==> src/rtl/gen_st_pkg.sv <==
// Shared definitions for the multi-channel strobe generator:
// mode encodings, channel FSM states and width helpers.
package gen_st_pkg;

  localparam logic [1:0] MODE_FREE  = 2'd0;
  localparam logic [1:0] MODE_ONE   = 2'd1;
  localparam logic [1:0] MODE_BURST = 2'd2;
  localparam logic [1:0] MODE_OFF   = 2'd3;

  typedef enum logic {
    S_IDLE,
    S_RUN
  } state_t;

  function automatic int clog2(input int n);
    int r;
    r = 0;
    for (int v = n - 1; v > 0; v = v >> 1)
      r++;
    return r;
  endfunction

  // A single channel still needs a 1-bit select port.
  function automatic int ch_w(input int n);
    return (n > 1) ? clog2(n) : 1;
  endfunction

endpackage

==> src/rtl/gen_st_ch.sv <==
// One strobe channel: config registers, IDLE/RUN FSM,
// period down-counter, burst counter and registered strobe.
module gen_st_ch
  import gen_st_pkg::*;
#(
  parameter int DIV_W      = 16,
  parameter int BURST_W    = 8,
  parameter int DEF_PERIOD = 50
) (
  input  logic               clk,
  input  logic               rst,
  input  logic               en,
  input  logic               trig,
  input  logic               cfg_we,
  input  logic [DIV_W-1:0]   cfg_period,
  input  logic [1:0]         cfg_mode,
  input  logic [BURST_W-1:0] cfg_burst,
  output logic               st,
  output logic               busy
);

  logic [DIV_W-1:0]   period;
  logic [DIV_W-1:0]   cnt;
  logic [DIV_W-1:0]   cnt_n;
  logic [DIV_W-1:0]   reload;
  logic [BURST_W-1:0] burst;
  logic [BURST_W-1:0] rem;
  logic [BURST_W-1:0] rem_n;
  logic [1:0]         mode;
  logic               start;
  logic               st_n;
  state_t             state;
  state_t             state_n;

  // A zero period behaves as a period of one.
  assign reload = (period == '0) ? '0 : period - DIV_W'(1);

  assign start = en && ((mode == MODE_FREE) ||
                 (((mode == MODE_ONE) || (mode == MODE_BURST)) && trig));

  assign busy = (state == S_RUN);

  always_comb begin
    state_n = state;
    cnt_n   = cnt;
    rem_n   = rem;
    st_n    = 1'b0;
    case (state)
      S_IDLE: begin
        if (start) begin
          state_n = S_RUN;
          cnt_n   = reload;
          if (mode == MODE_BURST)
            rem_n = (burst == '0) ? BURST_W'(1) : burst;
        end
      end
      S_RUN: begin
        if (!en) begin
          state_n = S_IDLE;
          cnt_n   = '0;
        end else if (cnt != '0) begin
          cnt_n = cnt - DIV_W'(1);
        end else begin
          st_n = 1'b1;
          case (mode)
            MODE_FREE: cnt_n = reload;
            MODE_BURST: begin
              rem_n = rem - BURST_W'(1);
              if (rem <= BURST_W'(1))
                state_n = S_IDLE;
              else
                cnt_n = reload;
            end
            default: state_n = S_IDLE;
          endcase
        end
      end
      default: state_n = S_IDLE;
    endcase
  end

  // A config write aborts the channel before any start or strobe.
  always_ff @(posedge clk) begin
    if (rst) begin
      period <= DIV_W'(DEF_PERIOD);
      mode   <= MODE_FREE;
      burst  <= BURST_W'(1);
      cnt    <= '0;
      rem    <= '0;
      state  <= S_IDLE;
      st     <= 1'b0;
    end else if (cfg_we) begin
      period <= cfg_period;
      mode   <= cfg_mode;
      burst  <= cfg_burst;
      cnt    <= '0;
      rem    <= '0;
      state  <= S_IDLE;
      st     <= 1'b0;
    end else begin
      cnt    <= cnt_n;
      rem    <= rem_n;
      state  <= state_n;
      st     <= st_n;
    end
  end

endmodule

==> src/rtl/gen_st_multi.sv <==
// Multi-channel strobe generator: NCH independent channels
// sharing one configuration write port.
module gen_st_multi
  import gen_st_pkg::*;
#(
  parameter int NCH        = 4,
  parameter int DIV_W      = 16,
  parameter int BURST_W    = 8,
  parameter int DEF_PERIOD = 50
) (
  input  logic                   clk,
  input  logic                   rst,
  input  logic [NCH-1:0]         en,
  input  logic [NCH-1:0]         trig,
  input  logic                   cfg_we,
  input  logic [ch_w(NCH)-1:0]   cfg_ch,
  input  logic [DIV_W-1:0]       cfg_period,
  input  logic [1:0]             cfg_mode,
  input  logic [BURST_W-1:0]     cfg_burst,
  output logic [NCH-1:0]         st,
  output logic [NCH-1:0]         busy
);

  localparam int CH_W = ch_w(NCH);

  // Out-of-range selects match no channel and are dropped.
  for (genvar i = 0; i < NCH; i++) begin : g_ch
    logic we;
    assign we = cfg_we && (cfg_ch == CH_W'(i));

    gen_st_ch #(
      .DIV_W     (DIV_W),
      .BURST_W   (BURST_W),
      .DEF_PERIOD(DEF_PERIOD)
    ) u_ch (
      .clk       (clk),
      .rst       (rst),
      .en        (en[i]),
      .trig      (trig[i]),
      .cfg_we    (we),
      .cfg_period(cfg_period),
      .cfg_mode  (cfg_mode),
      .cfg_burst (cfg_burst),
      .st        (st[i]),
      .busy      (busy[i])
    );
  end

endmodule

==> config.mk <==
export PLATFORM = asap7
export DESIGN_NAME = gen_st_multi
export DESIGN_NICKNAME = d
export VERILOG_FILES = /design/src/rtl/gen_st_pkg.sv /design/src/rtl/gen_st_ch.sv /design/src/rtl/gen_st_multi.sv
export SDC_FILE = /design/constraint.sdc
export NUM_CORES = 1
export LEC_CHECK = 0
export BUFFER_PORTS_ARGS = -buffer_cell BUFx2_ASAP7_75t_R
export CAP_MARGIN = 0
export CORE_ASPECT_RATIO = 0.9
export CORE_MARGIN = 1.2
export CORE_UTILIZATION = 55
export CORNER = TC
export CTS_BUF_LIST = BUFx8_ASAP7_75t_R
export DETAILED_ROUTE_END_ITERATION = 8
export GPL_ROUTABILITY_DRIVEN = 0
export PLACE_DENSITY_LB_ADDON = 0.12
export SKIP_LAST_GASP = 1
export SLEW_MARGIN = 20
export SYNTH_ARGS = -nofsm -noshare
export SYNTH_HDL_FRONTEND = slang
export SYNTH_SLANG_ARGS = --single-unit
==> constraint.sdc <==
# times in ps, capacitances in fF
create_clock -name clk -period 420 [get_ports clk]
set_input_delay 84 -clock clk [delete_from_list [all_inputs] [get_ports clk]]
set_output_delay 84 -clock clk [all_outputs]
set_load 2 [all_outputs]
After elaboration in Yosys (flattened, before gate mapping)
Cells that the tools add are included.

cells by class
  multiplexer cells = 84
  $lt $le $gt $ge = 4
  add/subtract/negate cells = 12
  reduce and logical (&&, ||, !) cells = 53
  equality and inequality tests = 39
  bitwise operators = 8

operator list
  cell                                                 number
  2-to-1 mux 16 bit                                    20
  one-hot mux 16 bit (2 select lines)                  8
  2-to-1 mux 8 bit                                     24
  subtractor 16 x 1 -> 16 bit, second input constant   8
  logical NOT 16 bit                                   4
  one-hot mux 8 bit (2 select lines)                   4
  nonzero test 16 bit                                  4
  != test 5 bit, second input constant                 8
  <= comparator 8 x 1 -> 1 bit, second input constant  4
  logical NOT 8 bit                                    4
  subtractor 8 x 1 -> 8 bit, second input constant     4
  != test 2 bit, second input constant                 12
  2-to-1 mux 1 bit                                     20
  AND reduction 5 bit                                  4
  != test 2 x 1 -> 1 bit, second input constant        8
  one-hot mux 1 bit (2 select lines)                   8
  OR reduction 4 bit                                   4
  equality test 2 bit, second input constant           6
  logical AND 1 bit                                    12
  AND reduction 3 bit                                  4
  equality test 2 x 1 -> 1 bit, second input constant  5
  logical NOT 2 bit                                    5
  logical OR 1 bit                                     8
  inverter 1 bit                                       8
  OR reduction 2 bit                                   4

storage, ports and cells
  logic and storage cells = 228
  register bits after elaboration = 208

Logic depth before layout (Yosys ltp)
Gate-level depths: netlist of run 1.

  depth after elaboration = 7
  mapped depth = 9
  depth with buffers taken out = 6

Cells and area by module
From an unflattened synthesis of run 1, not the netlist that was laid out.

unflattened totals
  cells, all modules = 1360
  area, all modules = 177.307 um^2

by module, submodules not included
  module                         times used  seq. area each (um^2)  cells each  area each (um^2)
  gen_st_ch at g_ch[0].u_ch ...  3           15.163                 339         44.644
  gen_st_ch at g_ch[3].u_ch      1           15.163                 337         42.865
  gen_st_multi                   1           0.000                  6           0.510

Least setup slack after synthesis of run 1
OpenSTA, ideal clock, no wires.

  path type = reg2reg
  start point = reg g_ch[1].u_ch.period[0]
  end point = reg g_ch[1].u_ch.cnt[0]
  setup slack = 91.7 ps
  arrival = 321.5 ps
  buffers on the path = 1
  stages on the path, launching flop included = 8
  setup time = 6.8 ps
  cell sequence = DFFHQNx1 > AND4x2 > AND5x2 > AND5x2 > AOI21x1 > BUFx6f > AO221x1 > OA211x2

between the ends
  word-level cells in the longest chain between the ends = 7
  elaborated cells between the ends (all ways) = 9
  classes of those cells = add/sub: 1; mux: 7; reduce/logical: 1

ends and longest elaborated chain
  what                                                               RTL line          text
  start, declared                                                    gen_st_ch.sv:22   logic [DIV_W-1:0] period;
  start signal, assigned                                             gen_st_ch.sv:85   period <= DIV_W'(DEF_PERIOD);
  start signal, assigned                                             gen_st_ch.sv:93   period <= cfg_period;
  subtractor 16 x 1 -> 16 bit or logical NOT 16 bit (tied branches)  gen_st_ch.sv:36   assign reload = (period == '0) ? '0 : period - DIV_W'(1);
  2-to-1 mux 16 bit (*)                                              gen_st_ch.sv:36
  2-to-1 mux 16 bit                                                  gen_st_ch.sv:69   if (rem <= BURST_W'(1))
  one-hot mux 16 bit (2 select lines)                                gen_st_ch.sv:65   case (mode)
  2-to-1 mux 16 bit                                                  gen_st_ch.sv:61   end else if (cnt != '0) begin
  2-to-1 mux 16 bit                                                  gen_st_ch.sv:58   if (!en) begin
  one-hot mux 16 bit (2 select lines) (*)                            gen_st_ch.sv:48   case (state)
  end signal, assigned                                               gen_st_ch.sv:101  cnt <= cnt_n;
  end, declared                                                      gen_st_ch.sv:23   logic [DIV_W-1:0] cnt;

Every way passes the cells marked *; elsewhere a longest branch is shown, timed or not. The select of a mux whose other input is x is not followed.
A chain may end at the register's enable or synchronous reset.

Final worst setup path of run 1
  start point = reg g_ch[2].u_ch.state
  end point = out busy[2]

RTL lines
  what                    RTL line            text
  start, declared         gen_st_ch.sv:32     state_t state;
  start signal, assigned  gen_st_ch.sv:103    state <= state_n;
  end, declared           gen_st_multi.sv:21  output logic [NCH-1:0] busy

No word-level cell between the ends.

==> flow_summary.json, run 1 <==
{
  "synth.most_common_cell": "DFFHQNx1",
  "finalPower_mw": 1.52,
  "vias_per_cell": 8.31,
  "final_util_pct": 58.9,
  "final_nets": 1379,
  "crit_slowest_cell": "DFFHQNx1",
  "grt_pass1_wl_um": 5500,
  "fillCellCount": 1614,
  "worst-path-buf-inv": 3,
  "p_int_mw": 1.08,
  "power_frac_comb_pct": 22.4,
  "syn_nets": 1379,
  "synth.cell_area_um2": 172,
  "cp_max_fo": 13,
  "hold_path_class": "input port to register",
  "yosysUniqueCellTypes": 38,
  "stdcell_area_um2": 180,
  "worstMarginPinSlew_ps": 160,
  "ys.flop_type": "DFFHQNx1",
  "root_buffer": "BUFx8",
  "synth_top_area_share_pct": 35.3,
  "wl_per_cell_um": 2.38,
  "cts_setup_buffers": 0,
  "worstPathArrival_ps": 295,
  "yosysWarnings": 1,
  "portBuffers": 46,
  "finalSetupViolations": 0,
  "drv_slew": 0,
  "synth.area.top_cells": "DFFHQNx1, NAND2x1, OA211x2",
  "finalHoldViolations": 0,
  "fp-row-count": 61,
  "fin_cells": 1482,
  "cellPowerDensity_mw_per_mm2": 8440,
  "min_period_ps": 379,
  "grt_pass1_vias": 10697,
  "cts_buffer_depth": 3,
  "cts_tree": "built",
  "startpoint_type": "register",
  "p_switching_mw": 0.438,
  "drive_gt1_share_pct": 30.5,
  "n_antenna_cell": 0,
  "area_delta_synth_final_pct": 4.84,
  "ir_drop_mv": 3.13,
  "fin_crit_sh_pct": 90.2,
  "clk_latency_ps": 82,
  "ctsHoldBuffers": 0,
  "endpoint_kind": "output pin",
  "criticalPathCategory": "register to output pin",
  "maxCapViolCount": 0,
  "avgSynthCellArea_um2": 0.128,
  "overflow": 0,
  "critPathMaxStageDelay_ps": 74,
  "yosysTopAreaCell": "DFFHQNx1",
  "async_reset_ff_share_pct": 0,
  "drt_iter0_drc": 421,
  "cts_sinks": 208,
  "setup_slack_ps": 41.0,
  "die-area_um2": 403,
  "hold_ws_ps": 32.6,
  "io_pins": 47,
  "required_ps": 336,
  "outcome": "completed",
  "fin_skew_ps": 5.70,
  "dr.pass1.iters": 4,
  "vias": 12315,
  "place_area_um2": 173,
  "dp_hpwl_um": 2420,
  "fmax_mhz": 2640,
  "postRouteAntennaNets": 0,
  "cts_buffers": 26,
  "drcViolationCount": 0,
  "post_cts_resize_count": 0,
  "rsz0062_at_grt": "false",
  "synth_cells": 1340,
  "power.leakage_nw": 162,
  "clockPowerShare_pct": 33.0,
  "htreeDepth": 1,
  "path_delay_family": "buffers and inverters",
  "die_h_um": 19.2,
  "dpl_worst_slack_ps": 47.2,
  "placed_cells": 1434,
  "wl_um": 3530,
  "ys_seq_area_share_pct": 35.3,
  "ys_ff_latch": 208,
  "clkTransAtPathRegs_ps": 16,
  "design.core.area_um2": 306,
  "ys_top_cells_by_count": "DFFHQNx1, NAND2x1, OA211x2",
  "dieWidth_um": 21.0,
  "initial_utilization_pct": 56.2,
  "track_usage_pct": 10.3,
  "grt_start_max_net_pins": 54,
  "seqPwrFrac_pct": 44.5,
  "swShare_pct": 28.8,
  "slew_headroom_pct": 50.1,
  "crit_chain": "BUFx3 > INVx1 > BUFx2",
  "setup_tns_ps": 0
}
cell type report:
type	instances	area, um^2	area share (%)
multi-input cells	932	99.2	55.0
inverters	104	4.56	2.53
well taps	122	3.56	1.97
flip-flops and latches	208	60.7	33.7
clock buffers	34	5.95	3.30
repair buffers	68	5.51	3.06
clock inverters	14	0.758	0.421
sequential cells by signal, indices dropped and copies added (netlist names):
register / cells
g_ch.u_ch.burst: 32
g_ch.u_ch.busy: 4
g_ch.u_ch.cnt: 64
g_ch.u_ch.mode: 8
g_ch.u_ch.period: 64
g_ch.u_ch.rem: 32
g_ch.u_ch.st: 4
kinds of logic after synthesis:
kind of cell	count (synthesis)	synth area share, %
adder cells (fa/ha/maj)	4	0.305
AND/OR/NAND/NOR	461	25.1
XOR/XNOR	63	5.88
buffers and inverters	200	7.00
flip-flops	208	35.3
AO/OA/AOI/OAI	404	26.4
worst register-to-register path, stage delays in order, from the launching register on:
cell	delay, ps
DFFHQNx1	72
AND5x2	49
AND4x1	61
AND2x2	34
AO21x1	20
BUFx3	45
NOR2x1	38
AO32x1	38
worst paths after layout:
check	from	endpoint	slack, ps	depth (start not counted)
setup / recovery	g_ch[2].u_ch.busy	busy[2]	41	3
hold / removal	en[1]	g_ch[1].u_ch.st	33	2
setup reg to reg	g_ch[3].u_ch.cnt[1]	g_ch[3].u_ch.cnt[14]	54	7
hold reg to reg	g_ch[1].u_ch.cnt[15]	g_ch[1].u_ch.cnt[15]	67	2
cells in the final DEF, fill, tap and decap left out, drive strengths merged, types with 2 or more instances in the layout:
cell,instances
AOI21,38
AND5,16
OA211,112
OR4,6
XOR2,6
INV,118
AO21,108
BUF,102
AND3,84
AOI221,5
AND2,44
OAI21,11
OA22,2
NAND2,186
OA21,25
AND4,54
OR3,12
AOI211,4
AO221,23
XNOR2,57
AO32,62
DFFHQN,208
OAI22,2
NOR2,21
MAJ,4
OR2,36
AO22,10
per-layer routing:
layer	global-route usage [%]	wire length, um	vias to the layer above
M7	0	0	-
M3	20.0	1660	632
M2	26.5	1460	6793
M5	1.59	73	0
M4	2.27	339	64
M1	-	-	4826
M6	0	0	0
power by group through the flow:
stage | clock [mW] | combinational [mW] | sequential [mW]
after global placement | 0 | 0.337 | 0.696
after detailed placement | 0 | 0.339 | 0.695
final | 0.502 | 0.341 | 0.677
after CTS | 0.507 | 0.340 | 0.677
after floorplan | 0 | 0.311 | 0.688
after global routing | 0.526 | 0.358 | 0.679
No activity file was read; power rests on OpenSTA's default activity.
==> run 2, diff against run 1 <==
PLACE_DENSITY = 0.74   (was not set)
PLACE_DENSITY_LB_ADDON = not set   (was 0.12)
==> flow_summary.json, run 2 (synthesis gave the netlist of run 1 again) <==
{
  "outcome": "completed",
  "critPathMaxStageDelay_ps": 76,
  "ir_drop_mv": 3.04,
  "place_area_um2": 174,
  "n_antenna_cell": 0,
  "layout_commonest_cell": "DFFHQNx1",
  "vias_per_cell": 8.24,
  "clkTransAtPathRegs_ps": 15,
  "initial_utilization_pct": 56.2,
  "crit_slowest_cell": "DFFHQNx1",
  "drv_slew": 0,
  "startpoint_type": "register",
  "swShare_pct": 28.5,
  "rsz0062_at_grt": "false",
  "min_period_ps": 365,
  "hold_ws_ps": 28.4,
  "dp_hpwl_um": 2400,
  "die-area_um2": 403,
  "finalHoldViolations": 0,
  "vias": 12242,
  "hold_end": "g_ch[0].u_ch.st",
  "grt_pass1_vias": 10864,
  "cellPowerDensity_mw_per_mm2": 8390,
  "rr_worst_depth": 7,
  "dr.pass1.iters": 4,
  "reg_top3": "g_ch.u_ch.cnt x64, g_ch.u_ch.period x64",
  "r2r_end": "g_ch[3].u_ch.cnt[10]",
  "area_delta_synth_final_pct": 5.00,
  "ctsHoldBuffers": 0,
  "required_ps": 496,
  "track_usage_pct": 9.99,
  "m4_length_um": 338,
  "grt_start_max_net_pins": 42,
  "p_int_mw": 1.08,
  "setup_tns_ps": 0,
  "maxCapViolCount": 0,
  "hold_path_class": "input port to register",
  "fp-row-count": 61,
  "crit_chain": "AND5x2 > AND4x1 > AND2x2 > AO21x1 > BUFx3 > NOR2x1 > AO32x1",
  "final_nets": 1385,
  "io_pins": 47,
  "p_switching_mw": 0.431,
  "power_frac_comb_pct": 22.6,
  "min-delay-start": "en[0]",
  "seqPwrFrac_pct": 44.8,
  "grt_pass1_wl_um": 5400,
  "stdcell_area_um2": 180,
  "cts_setup_buffers": 0,
  "endpoint_kind": "register",
  "clockPowerShare_pct": 32.6,
  "portBuffers": 46,
  "fmax_mhz": 2740,
  "dieWidth_um": 21.0,
  "finalSetupViolations": 0,
  "power.leakage_nw": 162,
  "cts_buffers": 26,
  "cts_tree": "built",
  "worstPathArrival_ps": 441,
  "timing.rr.start": "g_ch[3].u_ch.cnt[0]",
  "holdPathStages": 2,
  "slew_headroom_pct": 53.4,
  "cts_buffer_depth": 3,
  "root_buffer": "BUFx8",
  "clk_latency_ps": 84,
  "cts_sinks": 208,
  "final_cell_mix": "DFFHQNx1, NAND2x1, OA211x2, INVx1, AO21x1",
  "overflow": 0,
  "drt_iter0_drc": 359,
  "criticalPathCategory": "register to register",
  "wl_m3_um": 1650,
  "cp_max_fo": 27,
  "wl_m2_um": 1350,
  "die_h_um": 19.2,
  "worstMarginPinSlew_ps": 149,
  "r2r_setup_slack_ps": 55,
  "drcViolationCount": 0,
  "postRouteAntennaNets": 0,
  "htreeDepth": 1,
  "design.core.area_um2": 306,
  "drive_gt1_share_pct": 30.7,
  "wl_per_cell_um": 2.30,
  "post_cts_resize_count": 0,
  "fin_crit_sh_pct": 86.9,
  "fin_skew_ps": 6.57,
  "wl_um": 3420
}
==> run 2: cell type report <==
type | count | area, um^2
fillers | 1559 | 126
clock buffers | 34 | 5.95
flip-flops and latches | 208 | 60.7
repair buffers | 74 | 5.92
well taps | 122 | 3.56
multi-input cells | 932 | 99.2
clock inverters | 12 | 0.627
inverters | 104 | 4.56
==> run 2: worst max-delay path: cells and delay by family, from the launching register on <==
| kind | cells | cell delay [ps] |
|---|---|---|
| AOI/OAI and AO/OA | 2 | 62 |
| buffers and inverters | 1 | 43 |
| DFF | 1 | 76 |
| and+or+nand+nor | 4 | 175 |
==> run 2: power by group through the flow <==
| stage | registers, mW | clock network, mW | logic (mW) |
|---|---|---|---|
| after floorplan | 0.688 | 0 | 0.311 |
| after global placement | 0.696 | 0 | 0.337 |
| after detailed placement | 0.696 | 0 | 0.339 |
| after CTS | 0.678 | 0.496 | 0.340 |
| after global routing | 0.680 | 0.515 | 0.359 |
| final | 0.678 | 0.494 | 0.341 |
==> run 2: per-stage QoR <==
step	power (mW)	setup slack, ps	utilization (%)	cells
2_1_floorplan	0.999	91.7	-	1340
3_3_place_gp	1.03	60.0	56.8	1440
3_5_place_dp	1.03	56.6	56.8	1440
4_1_cts	1.51	53.0	59.0	1486
5_1_grt	1.55	41.7	59.0	1486
6_report	1.51	54.9	59.0	1486
==> run 2: per-layer routing <==
layer,up-vias,global-route usage [%],share of wire (%)
M2,6734,25.5,39
M4,68,1.92,9.9
M1,4836,-,-
M3,604,19.6,48
M5,0,1.76,2.4
M7,-,0,0
M6,0,0,0
==> run 2: worst max-delay path by stage <==
stage	slack [ps]	from	to
after floorplan	92	g_ch[1].u_ch.period[0]	g_ch[1].u_ch.cnt[0]
after CTS	53	g_ch[3].u_ch.cnt[0]	g_ch[3].u_ch.cnt[10]
after global placement	60	g_ch[3].u_ch.cnt[0]	g_ch[3].u_ch.cnt[10]
after global routing	42	g_ch[3].u_ch.cnt[0]	g_ch[3].u_ch.cnt[10]
after detailed placement	57	g_ch[3].u_ch.cnt[0]	g_ch[3].u_ch.cnt[7]
final	55	g_ch[3].u_ch.cnt[0]	g_ch[3].u_ch.cnt[10]
